`src/rtl/result_sampler.sv`:
```
// result_sampler: decimates the packed counter result word by DIV, buffers the
// decimated samples in a DEPTH-entry first-word-fall-through FIFO and presents
// them on a valid/ready stream. Samples that find the FIFO full (with no pop in
// the same cycle) are discarded and counted in a saturating 8-bit drop counter.
module result_sampler #(
    parameter int WIDTH = 16,
    parameter int DEPTH = 4,
    parameter int DIV   = 4
) (
    input  logic                     clk,
    input  logic                     rst,
    input  logic                     en,
    input  logic [WIDTH-1:0]         data_in,
    output logic [WIDTH-1:0]         out_data,
    output logic                     out_valid,
    input  logic                     out_ready,
    output logic [$clog2(DEPTH):0]   level,
    output logic [7:0]               drop_count
);

    localparam int PTR_W = $clog2(DEPTH);
    localparam int LVL_W = PTR_W + 1;
    localparam int CNT_W = (DIV > 1) ? $clog2(DIV) : 1;

    localparam logic [CNT_W-1:0] CNT_MAX  = CNT_W'(DIV - 1);
    localparam logic [LVL_W-1:0] LVL_FULL = LVL_W'(DEPTH);
    localparam logic [7:0]       DROP_MAX = 8'hFF;

    logic [CNT_W-1:0] div_cnt;
    logic [PTR_W-1:0] wr_ptr;
    logic [PTR_W-1:0] rd_ptr;
    logic [LVL_W-1:0] level_q;
    logic [7:0]       drop_q;
    logic [WIDTH-1:0] storage [DEPTH];

    logic tick;
    logic full;
    logic pop;
    logic push;
    logic drop;

    // Sample strobes: a full FIFO still accepts a sample when the head leaves on
    // the same edge, because that edge frees the slot the sample is written into.
    always_comb begin
        tick = en && (div_cnt == CNT_MAX);
        full = (level_q == LVL_FULL);
        pop  = (level_q != '0) && out_ready;
        push = tick && (!full || pop);
        drop = tick && full && !pop;
    end

    // Decimation counter: advances only on enabled cycles, wraps after DIV-1.
    always_ff @(posedge clk or negedge rst) begin
        if (!rst) begin
            div_cnt <= '0;
        end else if (en) begin
            if (div_cnt == CNT_MAX) begin
                div_cnt <= '0;
            end else begin
                div_cnt <= div_cnt + CNT_W'(1);
            end
        end
    end

    // Sample storage: cleared by reset so the head reads zero while idle.
    always_ff @(posedge clk or negedge rst) begin
        if (!rst) begin
            for (int i = 0; i < DEPTH; i++) begin
                storage[i] <= '0;
            end
        end else if (push) begin
            storage[wr_ptr] <= data_in;
        end
    end

    // Read/write pointers wrap naturally; fullness comes from the level count.
    always_ff @(posedge clk or negedge rst) begin
        if (!rst) begin
            wr_ptr <= '0;
            rd_ptr <= '0;
        end else begin
            if (push) begin
                wr_ptr <= wr_ptr + PTR_W'(1);
            end
            if (pop) begin
                rd_ptr <= rd_ptr + PTR_W'(1);
            end
        end
    end

    // Occupancy: a push and pop on the same edge leave the level unchanged.
    always_ff @(posedge clk or negedge rst) begin
        if (!rst) begin
            level_q <= '0;
        end else if (push && !pop) begin
            level_q <= level_q + LVL_W'(1);
        end else if (pop && !push) begin
            level_q <= level_q - LVL_W'(1);
        end
    end

    // Drop counter: counts discarded samples and sticks at its maximum.
    always_ff @(posedge clk or negedge rst) begin
        if (!rst) begin
            drop_q <= '0;
        end else if (drop && (drop_q != DROP_MAX)) begin
            drop_q <= drop_q + 8'd1;
        end
    end

    // Stream outputs come straight from registers, with no path from out_ready.
    always_comb begin
        out_data   = storage[rd_ptr];
        out_valid  = (level_q != '0);
        level      = level_q;
        drop_count = drop_q;
    end

endmodule

```
`config.mk`:
```
export PLATFORM = ihp-sg13g2
export DESIGN_NAME = result_sampler
export DESIGN_NICKNAME = d
export VERILOG_FILES = /design/src/rtl/result_sampler.sv
export SDC_FILE = /design/constraint.sdc
export NUM_CORES = 1
export LEC_CHECK = 0
export ABC_CLOCK_PERIOD_IN_PS = 1300
export BUFFER_PORTS_ARGS = -buffer_cell sg13g2_buf_2
export CAP_MARGIN = 25
export CORE_MARGIN = 18
export CORE_UTILIZATION = 57
export DETAILED_ROUTE_END_ITERATION = 8
export PLACE_DENSITY = 0.93
export SYNTH_ARGS = -nofsm -noshare
export SYNTH_HDL_FRONTEND = slang
export SYNTH_SLANG_ARGS = --single-unit
export TNS_END_PERCENT = 5
```
`constraint.sdc`:
```
create_clock -name clk -period 1.3 [get_ports clk]
set_clock_uncertainty 0.05 [all_clocks]
set_input_delay 0.195 -clock clk [delete_from_list [all_inputs] [get_ports clk]]
set_output_delay 0.195 -clock clk [all_outputs]
set_load 0.05 [all_outputs]
```
Word-level counts from Yosys, hierarchy flattened
Cells that the tools add are included.
{ "totals": {"rom_bits": 0, "n_memories": 0, "regBits": 81, "latchBits": 0, "wordCells": 47, "out_inout_bits": 28, "in_bits": 20, "mem_bits_rw": 0} }
{ "op_classes": {"order_cmp": 3, "n_eq_ne": 3, "mux": 9, "n_mul": 0, "n_shift": 0, "div": 0, "n_addsub": 6, "reduce_logical": 15, "bitwise": 2} }
{ "ops": {"columns": ["cell", "n"], "rows": [
  ["64-bit bitwise mux", 1],
  ["16-bit two-way mux", 3],
  ["16-bit binary-select mux with 2-bit select", 1],
  ["16-bit demux with 2-bit select", 1],
  ["1-bit logical AND", 9],
  ["8-bit by 1-bit adder with 8-bit output, second input constant", 1],
  ["8-bit inequality test, second input constant", 1],
  ["2-bit by 1-bit adder with 2-bit output, second input constant", 3],
  ["3-bit >= comparator, second input constant", 2],
  ["3-bit two-way mux", 2],
  ["2-bit NOT with 3-bit output", 2],
  ["3-bit by 1-bit adder with 3-bit output, second input constant", 1],
  ["3-bit == test, second input constant", 1],
  ["1-bit logical NOT", 3],
  ["3-bit by 1-bit < comparator with 1-bit output, second input constant", 1],
  ["3-bit nonzero test", 1],
  ["3-bit by 1-bit subtractor with 3-bit output, second input constant", 1],
  ["2-bit == test, second input constant", 1],
  ["2-bit two-way mux", 1],
  ["2-bit nonzero test", 1],
  ["1-bit logical OR", 1]
]} }

Logic depth before layout (Yosys ltp)
Gate-level depths: netlist of the first run.
{ "logic_depth": {"word_depth": 8, "depth_mapped": 7, "depth_no_buf": 4} }

Worst setup path after synthesis of the first run
OpenSTA, ideal clock, no wires.
{ "synth_timing": {"path_kind": "reg2reg", "from": "register level_q[1], in the netlist level[1]", "to": "register storage[38] (netlist name)", "t_required_ns": 1.128, "path_buffers": 3, "arrival_time_ns": 1.140, "stages_incl_launch_ff": 8, "period_less_slack_ns": 1.312, "path_slack_ns": -0.012, "setup_time_ns": 0.122, "path_cell_list": "dfrbpq_1 > buf_4 > nor2_1 > a21oi_2 > and3_1 > buf_8 > buf_8 > mux2_1"} }
{ "synth_between": {"elab_chain_cells": 4, "word_cells_on_any_way": 6, "classes_between": "1 x eq/ne; 5 x reduce/logical"} }
{ "synth_lines": {"columns": ["element", "line", "text"], "rows": [
  ["from (decl)", "32", "logic [LVL_W-1:0] level_q;"],
  ["from (signal assigned)", "96", "level_q <= level_q + LVL_W'(1);"],
  ["from (signal assigned)", "98", "level_q <= level_q - LVL_W'(1);"],
  ["3-bit == test / 3-bit nonzero test (equally long branches)", "46, 47", null],
  ["1-bit logical NOT / 1-bit logical AND (equally long branches)", "48, 47", null],
  ["1-bit logical OR (*)", "48", "push = tick && (!full || pop);"],
  ["1-bit logical AND (*)", "48", null],
  ["to (signal, indexed assignment)", "72", "storage[wr_ptr] <= data_in;"],
  ["to (decl)", "34", "logic [WIDTH-1:0] storage [DEPTH];"]
]} }
Mark *: on every way between the ends. The rest lies on a longest branch, timed or not.
A chain may end at the register's enable or synchronous reset.

Final worst setup path of the first run
{ "layout_timing": {"from": "register rd_ptr[0]", "to": "output out_data[5]"} }
{ "layout_between": {"elab_chain_cells": 4} }
{ "layout_lines": {"columns": ["element", "line", "text"], "rows": [
  ["from (decl)", "31", "logic [PTR_W-1:0] rd_ptr;"],
  ["from (signal assigned)", "86", "rd_ptr <= rd_ptr + PTR_W'(1);"],
  ["2-bit NOT with 3-bit output (implied by the code)", "113", "out_data = storage[rd_ptr];"],
  ["16-bit binary-select mux with 2-bit select", "113", null],
  ["16-bit two-way mux (implied by the code) (2 in a row)", "113", null],
  ["to (decl)", "14", "output logic [WIDTH-1:0] out_data,"]
]} }
Every way passes these cells. The select of a mux whose other input is x is not followed.

==> results of run 1 <==
worst max path at each step:
stage                         endpoint
4_1_cts                    out_data[7]
3_5_place_dp   storage[50]$_DFFE_PN0P_
5_1_grt                   out_data[10]
6_report                   out_data[5]
2_1_floorplan  storage[38]$_DFFE_PN0P_
3_3_place_gp   storage[49]$_DFFE_PN0P_
metrics by stage:
step	setup TNS [ns]	worst slack, ns	instance area [um2]
4_1_cts	-0.005513	-0.005513	7780
3_5_place_dp	0	0.0008198	7181
6_report	0	0.02124	8014
2_1_floorplan	0	0.05612	6706
5_1_grt	-0.3667	-0.03274	8014
3_3_place_gp	0	0.03847	7181
cells by family after synthesis:
| logic type | count (synthesis) | synth area share |
|---|---|---|
| AND/OR/NAND/NOR | 37 | 0.05521 |
| AO/OA/AOI/OAI | 11 | 0.01705 |
| XOR/XNOR | 10 | 0.02165 |
| multiplexers | 84 | 0.2750 |
| flip-flops | 81 | 0.5919 |
| buffers and inverters | 19 | 0.03924 |
metal layers:
layer   share of wire  wire length (um)  GRT usage
Metal2           0.56              6050     0.1908
Metal3           0.43              4686     0.1099
Metal4          0.014               152          0
Metal5              0                 0          0
state kept, by name (all words and copies together), names as in the netlist:
signal      flops
level           3
wr_ptr          2
drop_count      8
rd_ptr          2
div_cnt         2
storage        64
power by group through the flow:
stage	Combinational, W	Clock, W	Sequential (W)
2_1_floorplan	0.00246	0	0.00515
3_3_place_gp	0.00307	0	0.00524
3_5_place_dp	0.00311	0	0.00528
4_1_cts	0.00330	0.00166	0.00526
5_1_grt	0.00375	0.00177	0.00536
6_report	0.00356	0.00163	0.00527
synthesized netlist by cell type, types with 4 or more instances:
library cell and count:
dfrbpq_1 81, mux2_1 68, mux4_1 16, nand2_1 7
xnor2_1 7, buf_8 6, a21oi_1 5, buf_4 4
inv_1 4, nand2b_1 4, nand3_1 4
layout make-up:
| cell class | instances | area share |
|---|---|---|
| sequential | 81 | 0.4956 |
| multi-input combinational | 142 | 0.3086 |
| timing repair buffer | 91 | 0.1340 |
| clock buffer | 17 | 0.04890 |
| clock inverter | 15 | 0.01019 |
| inverter | 4 | 0.002717 |
timing repair:
action / in CTS / in global routing
pin swaps: 0 / 2
hold endpoints to repair: 1 / 11
endpoints found under the setup margin: 16 / 38
setup buffers: 0 / 0
gates resized for setup: 17 / 20
hold buffers: 2 / 6
==> impl_metrics.yaml, run 1 <==
sta:
  relSlewSlack: 0.9087
  slew_viol_final: 0
  final_setup_violating_endpoints: 0
  setup_repair_after_global_routing_missed_its_margin: "true"
  max_fanout_violation_count: 1
  hold_ws_ns: 0.02463
  period_utilization: 0.9837
  worst-slew-pin-transition_ns: 0.2290
  finalCriticalPeriod_ns: 1.279
  maximum_clock_frequency_ghz: 0.7820
  final-hold-violation-count: 0
floorplanning:
  starting_density: 0.5865
  die_area_mm2: 0.02087
  die-width_um: 144.5
  row_count: 28
  design.core.area_mm2: 0.01143
  count_of_pins_on_the_block_boundary: 48
  floorplan.die.height_um: 144.5
  n_tap_cell: 0
global_routing:
  via_count_of_the_first_global_routing_pass: 2469
  grt_util_all_layers: 0.07264
  grt_pass1_wl_um: 16900
  grt_antenna_before_repair: 0
  grt_max_degree: 17
  grt-ovfl-total: 0
cts:
  clk_latency_ns: 0.34
  clk_pin_slew_worst_paths_ns: 0.04
  cts_root_buffer: "buf_4"
  htree_num_levels: 4
  cts_tree: "built"
  number_of_cts_inserted_buffers: 17
  clockBufferDepth: 2
  clock_sinks: 81
cells_and_area:
  mostFrequentLayoutCell: "dfrbpq_1"
  sequential_cell_area_mm2: 0.003972
  final_util: 0.7011
  layout_common_cells: "dfrbpq_1, mux2_1, buf_2"
  multi_input_comb_area_mm2: 0.002473
  fillers: 455
  syn_to_layout_area_delta_pct: 19.54
  finish.cell_count_without_fillers: 350
  num-nets-final: 357
  num_antenna_cells: 0
  drive_gt1_frac: 0.2429
pwr:
  p_sw_w: 0.002723
  power_w: 0.01047
  share_clk_of_total_power: 0.156
  power_frac_comb: 0.340
  power.share.switching: 0.2602
  seq_power_share: 0.504
  static_leakage_nw: 285.9
  cell_internal_pwr_w: 0.007744
  ir_drop_mv: 10.45
  pwr_density_cell_mw_per_mm2: 1306
setup_path:
  crit_family: "multiplexers"
  critPathSlowestCell: "mux4_1"
  worstSetupPathType: "register to output port"
  critPathLaunch: "rd_ptr[0]$_DFFE_PN0P_"
  reg2regPathDepth: 5
  critPathCaptureType: "output port"
  worst-path-max-fanout: 8
  critical_path_buf_inv_count: 2
  worstReg2RegStart: "level[0]$_DFFE_PN0P_"
  start_kind: "register"
  timing.critical_path.slowest_cell_delay_ns: 0.24
  critical_path.cell_chain: "buf_16, mux4_1, buf_4"
  critical_path.reg2reg.endpoint: "storage[17]$_DFFE_PN0P_"
  worst_ep_required_time_ns: 1.05
  setup_slack_reg_to_reg_ns: 0.08
  cp.depth: 3
  critical_path_arrival_ns: 1.03
logic_synthesis:
  synth_top_flop_cell: "dfrbpq_1"
  post_synth_num_cell_types: 30
  postSynthNetCount: 262
  yosysTopAreaCell: "dfrbpq_1"
  number_of_warnings_issued_by_yosys: 1
  postSynthCellCount: 242
  synth-seq-cells: 81
  synth_top_area_share: 0.5919
  syn-mean-instance-area_um2: 27.70
  syn-cell-area_mm2: 0.006704
  share_of_the_yosys_chip_area_belonging_to_registers: 0.5919
  synth.area.top_cells: "dfrbpq_1, mux2_1, mux4_1, buf_8, xnor2_1"
place:
  numPlacedInstances: 310
  io_buffers: 47
  dp_hpwl_um: 7802
  routabilityCongestion: 0.5138
run_status:
  status: "complete, but fails checks"
  violations: "max-fanout violations"
routing:
  drtAntennaViolNets: 0
  post_drt_via_cell_ratio: 6.643
  first_pass_iters: 4
  number_of_vias_after_detailed_routing: 2325
  route.final.wire_length_um: 10890
  drt_drc_violations_left: 0
  drt_first_iter_violations: 186
  route.detailed.wl_per_inst_um: 31.11
hold_path:
  min_path_type: "primary input to register"
  hold-path-cell-count: 2
  holdPathEnd: "storage[3]$_DFFE_PN0P_"
  min_from: "data_in[3]"
run:
  cap_viol_max_count: 0
Power figures use the tool's default switching activity.
==> run 2: changes to the inputs <==
MAX_ROUTING_LAYER = Metal4   (was unset)
==> impl_metrics.yaml, run 2 (same netlist as run 1, synthesis figures left out) <==
run_status:
  status: "complete, but fails checks"
  violations: "max-fanout violations"
setup_path:
  worstSetupPathType: "register to output port"
  critPathLaunch: "rd_ptr[0]$_DFFE_PN0P_"
  reg2regPathDepth: 5
  worstReg2RegStart: "level[0]$_DFFE_PN0P_"
  setup_slack_reg_to_reg_ns: 0.08
  start_kind: "register"
  worst_ep_required_time_ns: 1.05
  setup.worst_path.end: "out_data[5]"
  critical_path.reg2reg.endpoint: "storage[17]$_DFFE_PN0P_"
  critical_path_arrival_ns: 1.03
  worst-path-max-fanout: 8
  critPathCaptureType: "output port"
cells_and_area:
  largest_register: "storage"
  fillers: 454
  num_antenna_cells: 0
  drive_gt1_frac: 0.2457
  num-nets-final: 357
  mostFrequentLayoutCell: "dfrbpq_1"
  layout_common_cells: "dfrbpq_1, mux2_1, buf_2"
  multi_input_comb_area_mm2: 0.002473
  finish.cell_count_without_fillers: 350
  largest_register_ff_count: 64
  sequential_cell_area_mm2: 0.003972
  syn_to_layout_area_delta_pct: 19.57
sta:
  hold_ws_ns: 0.02308
  final_setup_violating_endpoints: 0
  worst-slew-pin-transition_ns: 0.2274
  period_utilization: 0.9842
  setup-tns-final_ns: 0
  slew_viol_final: 0
  finalCriticalPeriod_ns: 1.279
  finalWorstSetupSlack_ns: 0.02052
  max_fanout_violation_count: 1
  final-hold-violation-count: 0
  relSlewSlack: 0.9093
  setup_repair_after_global_routing_missed_its_margin: "true"
  maximum_clock_frequency_ghz: 0.7816
global_routing:
  grt_max_degree: 17
  grt_pass1_wl_um: 16940
  grt-ovfl-total: 0
  grt_util_all_layers: 0.1013
  via_count_of_the_first_global_routing_pass: 2483
  grt_antenna_before_repair: 0
place:
  numPlacedInstances: 310
  dp_hpwl_um: 7802
  io_buffers: 47
  dp_slack_ns: 0.0008198
  routabilityCongestion: 0.6383
routing:
  number_of_vias_after_detailed_routing: 2332
  first_pass_iters: 4
  wl_metal2_um: 6022
  post_drt_via_cell_ratio: 6.663
  detailroute.wirelength.metal3_um: 4707
  drt_drc_violations_left: 0
  route.detailed.wl_per_inst_um: 31.17
  route.final.wire_length_um: 10910
  drtAntennaViolNets: 0
  drt_first_iter_violations: 181
  dr_wl_metal4_um: 178
  dr.max_layer_used: "Metal4"
cts:
  clock_sinks: 81
  number_of_cts_inserted_buffers: 17
  clockBufferDepth: 2
  htree_num_levels: 4
  clk_pin_slew_worst_paths_ns: 0.03
  cts_root_buffer: "buf_4"
  clk_latency_ns: 0.34
  post-cts-setup-buffers: 0
  cts_tree: "built"
pwr:
  p_sw_w: 0.002728
  pwr_density_cell_mw_per_mm2: 1307
  seq_power_share: 0.504
  static_leakage_nw: 286.0
  power_frac_comb: 0.340
  power.share.switching: 0.2605
  power_w: 0.01047
  ir_drop_mv: 10.44
  share_clk_of_total_power: 0.156
  cell_internal_pwr_w: 0.007745
floorplanning:
  row_count: 28
  floorplan.die.height_um: 144.5
  count_of_pins_on_the_block_boundary: 48
  n_tap_cell: 0
  die-width_um: 144.5
  die_area_mm2: 0.02087
  design.core.area_mm2: 0.01143
  starting_density: 0.5865
run:
  cap_viol_max_count: 0
hold_path:
  min_path_type: "primary input to register"
run 2: changes by cell type in the layout (fill, tap and decap cells not counted):
| cell | before | now |
|---|---|---|
| buf_2 | 40 | 41 |
| buf_1 | 19 | 18 |
run 2: cell type report:
type	count	area share
Inverter	4	0.002716
Timing Repair Buffer	91	0.1342
Clock inverter	15	0.01019
Multi-Input combinational cell	142	0.3085
Sequential cell	81	0.4955
Clock buffer	17	0.04889
run 2: power by group through the flow:
stage | Combinational (W) | Clock, W | Sequential (W)
3_3_place_gp | 0.00307 | 0 | 0.00524
2_1_floorplan | 0.00246 | 0 | 0.00515
4_1_cts | 0.00330 | 0.00166 | 0.00526
6_report | 0.00356 | 0.00164 | 0.00527
3_5_place_dp | 0.00311 | 0 | 0.00528
5_1_grt | 0.00375 | 0.00177 | 0.00536
run 2: how the worst min path moves through the flow:
stage | to | slack (ns) | depth (start not counted) | startpoint
6_report | storage[3]$_DFFE_PN0P_ | 0.02 | 2 | data_in[3]
5_1_grt | storage[45]$_DFFE_PN0P_ | 0.001 | 2 | data_in[13]
4_1_cts | storage[9]$_DFFE_PN0P_ | 0.007 | 2 | data_in[9]
3_5_place_dp | drop_count[3]$_DFFE_PN0P_ | 0.23 | 1 | drop_count[3]$_DFFE_PN0P_
3_3_place_gp | div_cnt[1]$_DFFE_PN0P_ | 0.22 | 1 | div_cnt[1]$_DFFE_PN0P_
2_1_floorplan | div_cnt[1]$_DFFE_PN0P_ | 0.21 | 1 | div_cnt[1]$_DFFE_PN0P_
run 2: layer usage:
layer,GRT usage,up-vias
Metal1,-,1168
Metal2,0.1919,1131
Metal3,0.1094,33
Metal4,0,0
Metal5,-,-
run 2: through the flow:
| stage | util | instance area [um2] |
|---|---|---|
| floorplan | - | 6706 |
| global placement | 0.6283 | 7181 |
| detailed placement | 0.6283 | 7181 |
| CTS | 0.6806 | 7780 |
| global route | 0.7013 | 8016 |
| finish | 0.7013 | 8016 |
run 2: repair_timing:
action | CTS | global route
setup endpoints to repair | 16 | 41
pin swaps | 0 | 2
hold endpoints to repair | 1 | 11
hold buffers | 2 | 6
cloned | 0 | 0
gates resized for setup | 17 | 21
run 2: critical path, cell delays in order, from the launching register on:
cell	delay, ns
dfrbpq_2	0.23
buf_16	0.11
mux4_1	0.24
buf_4	0.12
==> run 3: changes to the inputs <==
--- a/config.mk
+++ b/config.mk
@@ -12,5 +12,4 @@
 export CORE_UTILIZATION = 57
 export DETAILED_ROUTE_END_ITERATION = 8
-export MAX_ROUTING_LAYER = Metal4
 export PLACE_DENSITY = 0.93
 export SYNTH_ARGS = -nofsm -noshare
--- a/constraint.sdc
+++ b/constraint.sdc
@@ -3,3 +3,3 @@
 set_input_delay 0.195 -clock clk [delete_from_list [all_inputs] [get_ports clk]]
 set_output_delay 0.195 -clock clk [all_outputs]
-set_load 0.05 [all_outputs]
+set_load 0.02 [all_outputs]
==> impl_metrics.yaml, run 3 (same netlist as run 1, synthesis figures left out) <==
cts:
  cts_tree: "built"
  htree_num_levels: 4
  clockBufferDepth: 2
  clk_latency_ns: 0.34
  clk_pin_slew_worst_paths_ns: 0.03
  cts_root_buffer: "buf_4"
  clock_sinks: 81
  number_of_cts_inserted_buffers: 17
cells_and_area:
  drive_gt1_frac: 0.2471
  largest_register_ff_count: 64
  largest_register: "storage"
  syn_to_layout_area_delta_pct: 17.83
  fillers: 471
  mostFrequentLayoutCell: "dfrbpq_1"
  fin_area_mm2: 0.007900
  layout_common_cells: "dfrbpq_1, mux2_1, buf_2"
  num-nets-final: 355
  num_antenna_cells: 0
  final_util: 0.6911
setup_path:
  critical_path_buf_inv_count: 2
  worst_ep_required_time_ns: 1.05
  crit_family: "multiplexers"
  critPathCaptureType: "output port"
  critical_path.cell_chain: "buf_8, mux4_1, buf_2"
  critPathSlowestCell: "mux4_1"
  critical_path_arrival_ns: 1.03
  timing.critical_path.slowest_cell_delay_ns: 0.24
  start_kind: "register"
  worstSetupPathType: "register to output port"
  worst-path-max-fanout: 7
pwr:
  seq_power_share: 0.547
  power_frac_comb: 0.282
  static_leakage_nw: 286.8
  share_clk_of_total_power: 0.171
  pwr_density_cell_mw_per_mm2: 1216
  cell_internal_pwr_w: 0.007421
  p_sw_w: 0.002183
  power.share.switching: 0.2273
  power_w: 0.009604
  ir_drop_mv: 10.93
sta:
  setup_repair_after_global_routing_missed_its_margin: "true"
  worst-slew-pin-transition_ns: 0.2244
  slew_viol_final: 0
  period_utilization: 0.9830
  final-hold-violation-count: 0
  finalCriticalPeriod_ns: 1.278
  relSlewSlack: 0.9105
  finalWorstSetupSlack_ns: 0.02204
  max_fanout_violation_count: 1
  setup-tns-final_ns: 0
  final_setup_violating_endpoints: 0
  maximum_clock_frequency_ghz: 0.7825
place:
  routabilityCongestion: 0.5107
  io_buffers: 47
  dpl-instance-area_mm2: 0.007265
  dp_hpwl_um: 7999
  dp_slack_ns: 0.05394
routing:
  post_drt_via_cell_ratio: 6.606
  drtAntennaViolNets: 0
  first_pass_iters: 4
  route.final.wire_length_um: 10950
  drt_first_iter_violations: 97
  route.detailed.wl_per_inst_um: 31.46
  number_of_vias_after_detailed_routing: 2299
  drt_drc_violations_left: 0
floorplanning:
  row_count: 28
  n_tap_cell: 0
  count_of_pins_on_the_block_boundary: 48
  starting_density: 0.5865
  floorplan.die.height_um: 144.5
  design.core.area_mm2: 0.01143
  die-width_um: 144.5
  die_area_mm2: 0.02087
global_routing:
  grt_max_degree: 17
  grt_pass1_wl_um: 17600
  grt-ovfl-total: 0
  grt_util_all_layers: 0.07487
  via_count_of_the_first_global_routing_pass: 2520
  grt_antenna_before_repair: 0
run_status:
  status: "complete, but fails checks"
  violations: "max-fanout violations"
hold_path:
  min_path_type: "primary input to register"
run:
  cap_viol_max_count: 0
==> run 3: final cells by class <==
class                   count  area, um2  area share
inverters                   4      21.77    0.002756
multi-input cells         142       2480      0.3140
repair buffers             89      954.4      0.1208
clock inverters            15      81.65     0.01034
clock buffers              17      391.9     0.04961
flip-flops and latches     81       3970      0.5025
==> run 3: routing by layer <==
metal / wire [um] / global-route usage
Metal5: 10 / 0
Metal2: 6164 / 0.1992
Metal4: 107 / 0
Metal3: 4665 / 0.1114
==> run 3: worst reg2reg max path, stage delays in order, from the launching register on <==
cell	delay, ns
dfrbpq_1	0.21
nand3_1	0.12
buf_1	0.13
nor4_2	0.20
and3_2	0.22
mux2_1	0.16
==> run 3: worst paths after layout <==
kind	cells past startpoint	start	endpoint	slack, ns
worst min-delay path	2	data_in[4]	storage[36]$_DFFE_PN0P_	0.03
worst min register to register	1	div_cnt[1]$_DFFE_PN0P_	div_cnt[1]$_DFFE_PN0P_	0.23
max in group asynchronous	3	rst	storage[24]$_DFFE_PN0P_	0.74
worst max register to register	5	div_cnt[0]$_DFFE_PN0P_	drop_count[5]$_DFFE_PN0P_	0.10
min in group asynchronous	1	rst	drop_count[5]$_DFFE_PN0P_	0.04
worst max-delay path	3	rd_ptr[0]$_DFFE_PN0P_	out_data[1]	0.02
==> run 3: through the flow <==
step / std cells / hold WS, ns
after global routing: 348 / 0.003301
final: 348 / 0.02563
after detailed placement: 310 / 0.2259
after global placement: 310 / 0.2193
after CTS: 343 / 0.006774
after floorplan: 242 / 0.2103
==> run 3: power groups by stage <==
stage               clock network, W  registers [W]  logic (W)
finish                       0.00164        0.00525    0.00271
global route                 0.00177        0.00533    0.00292
CTS                          0.00166        0.00525    0.00270
detailed placement                 0        0.00526    0.00265
global placement                   0        0.00522    0.00257
floorplan                          0        0.00513    0.00194
==> run 3: timing repair <==
| item | 4_1_cts | 5_1_grt |
|---|---|---|
| cloned | 0 | 0 |
| setup buffers | 0 | 2 |
| pin swaps | 0 | 2 |
| endpoints found under the hold margin | 1 | 4 |
| hold buffers | 1 | 3 |
| resized for setup | 4 | 10 |
| setup endpoints to repair | 16 | 56 |
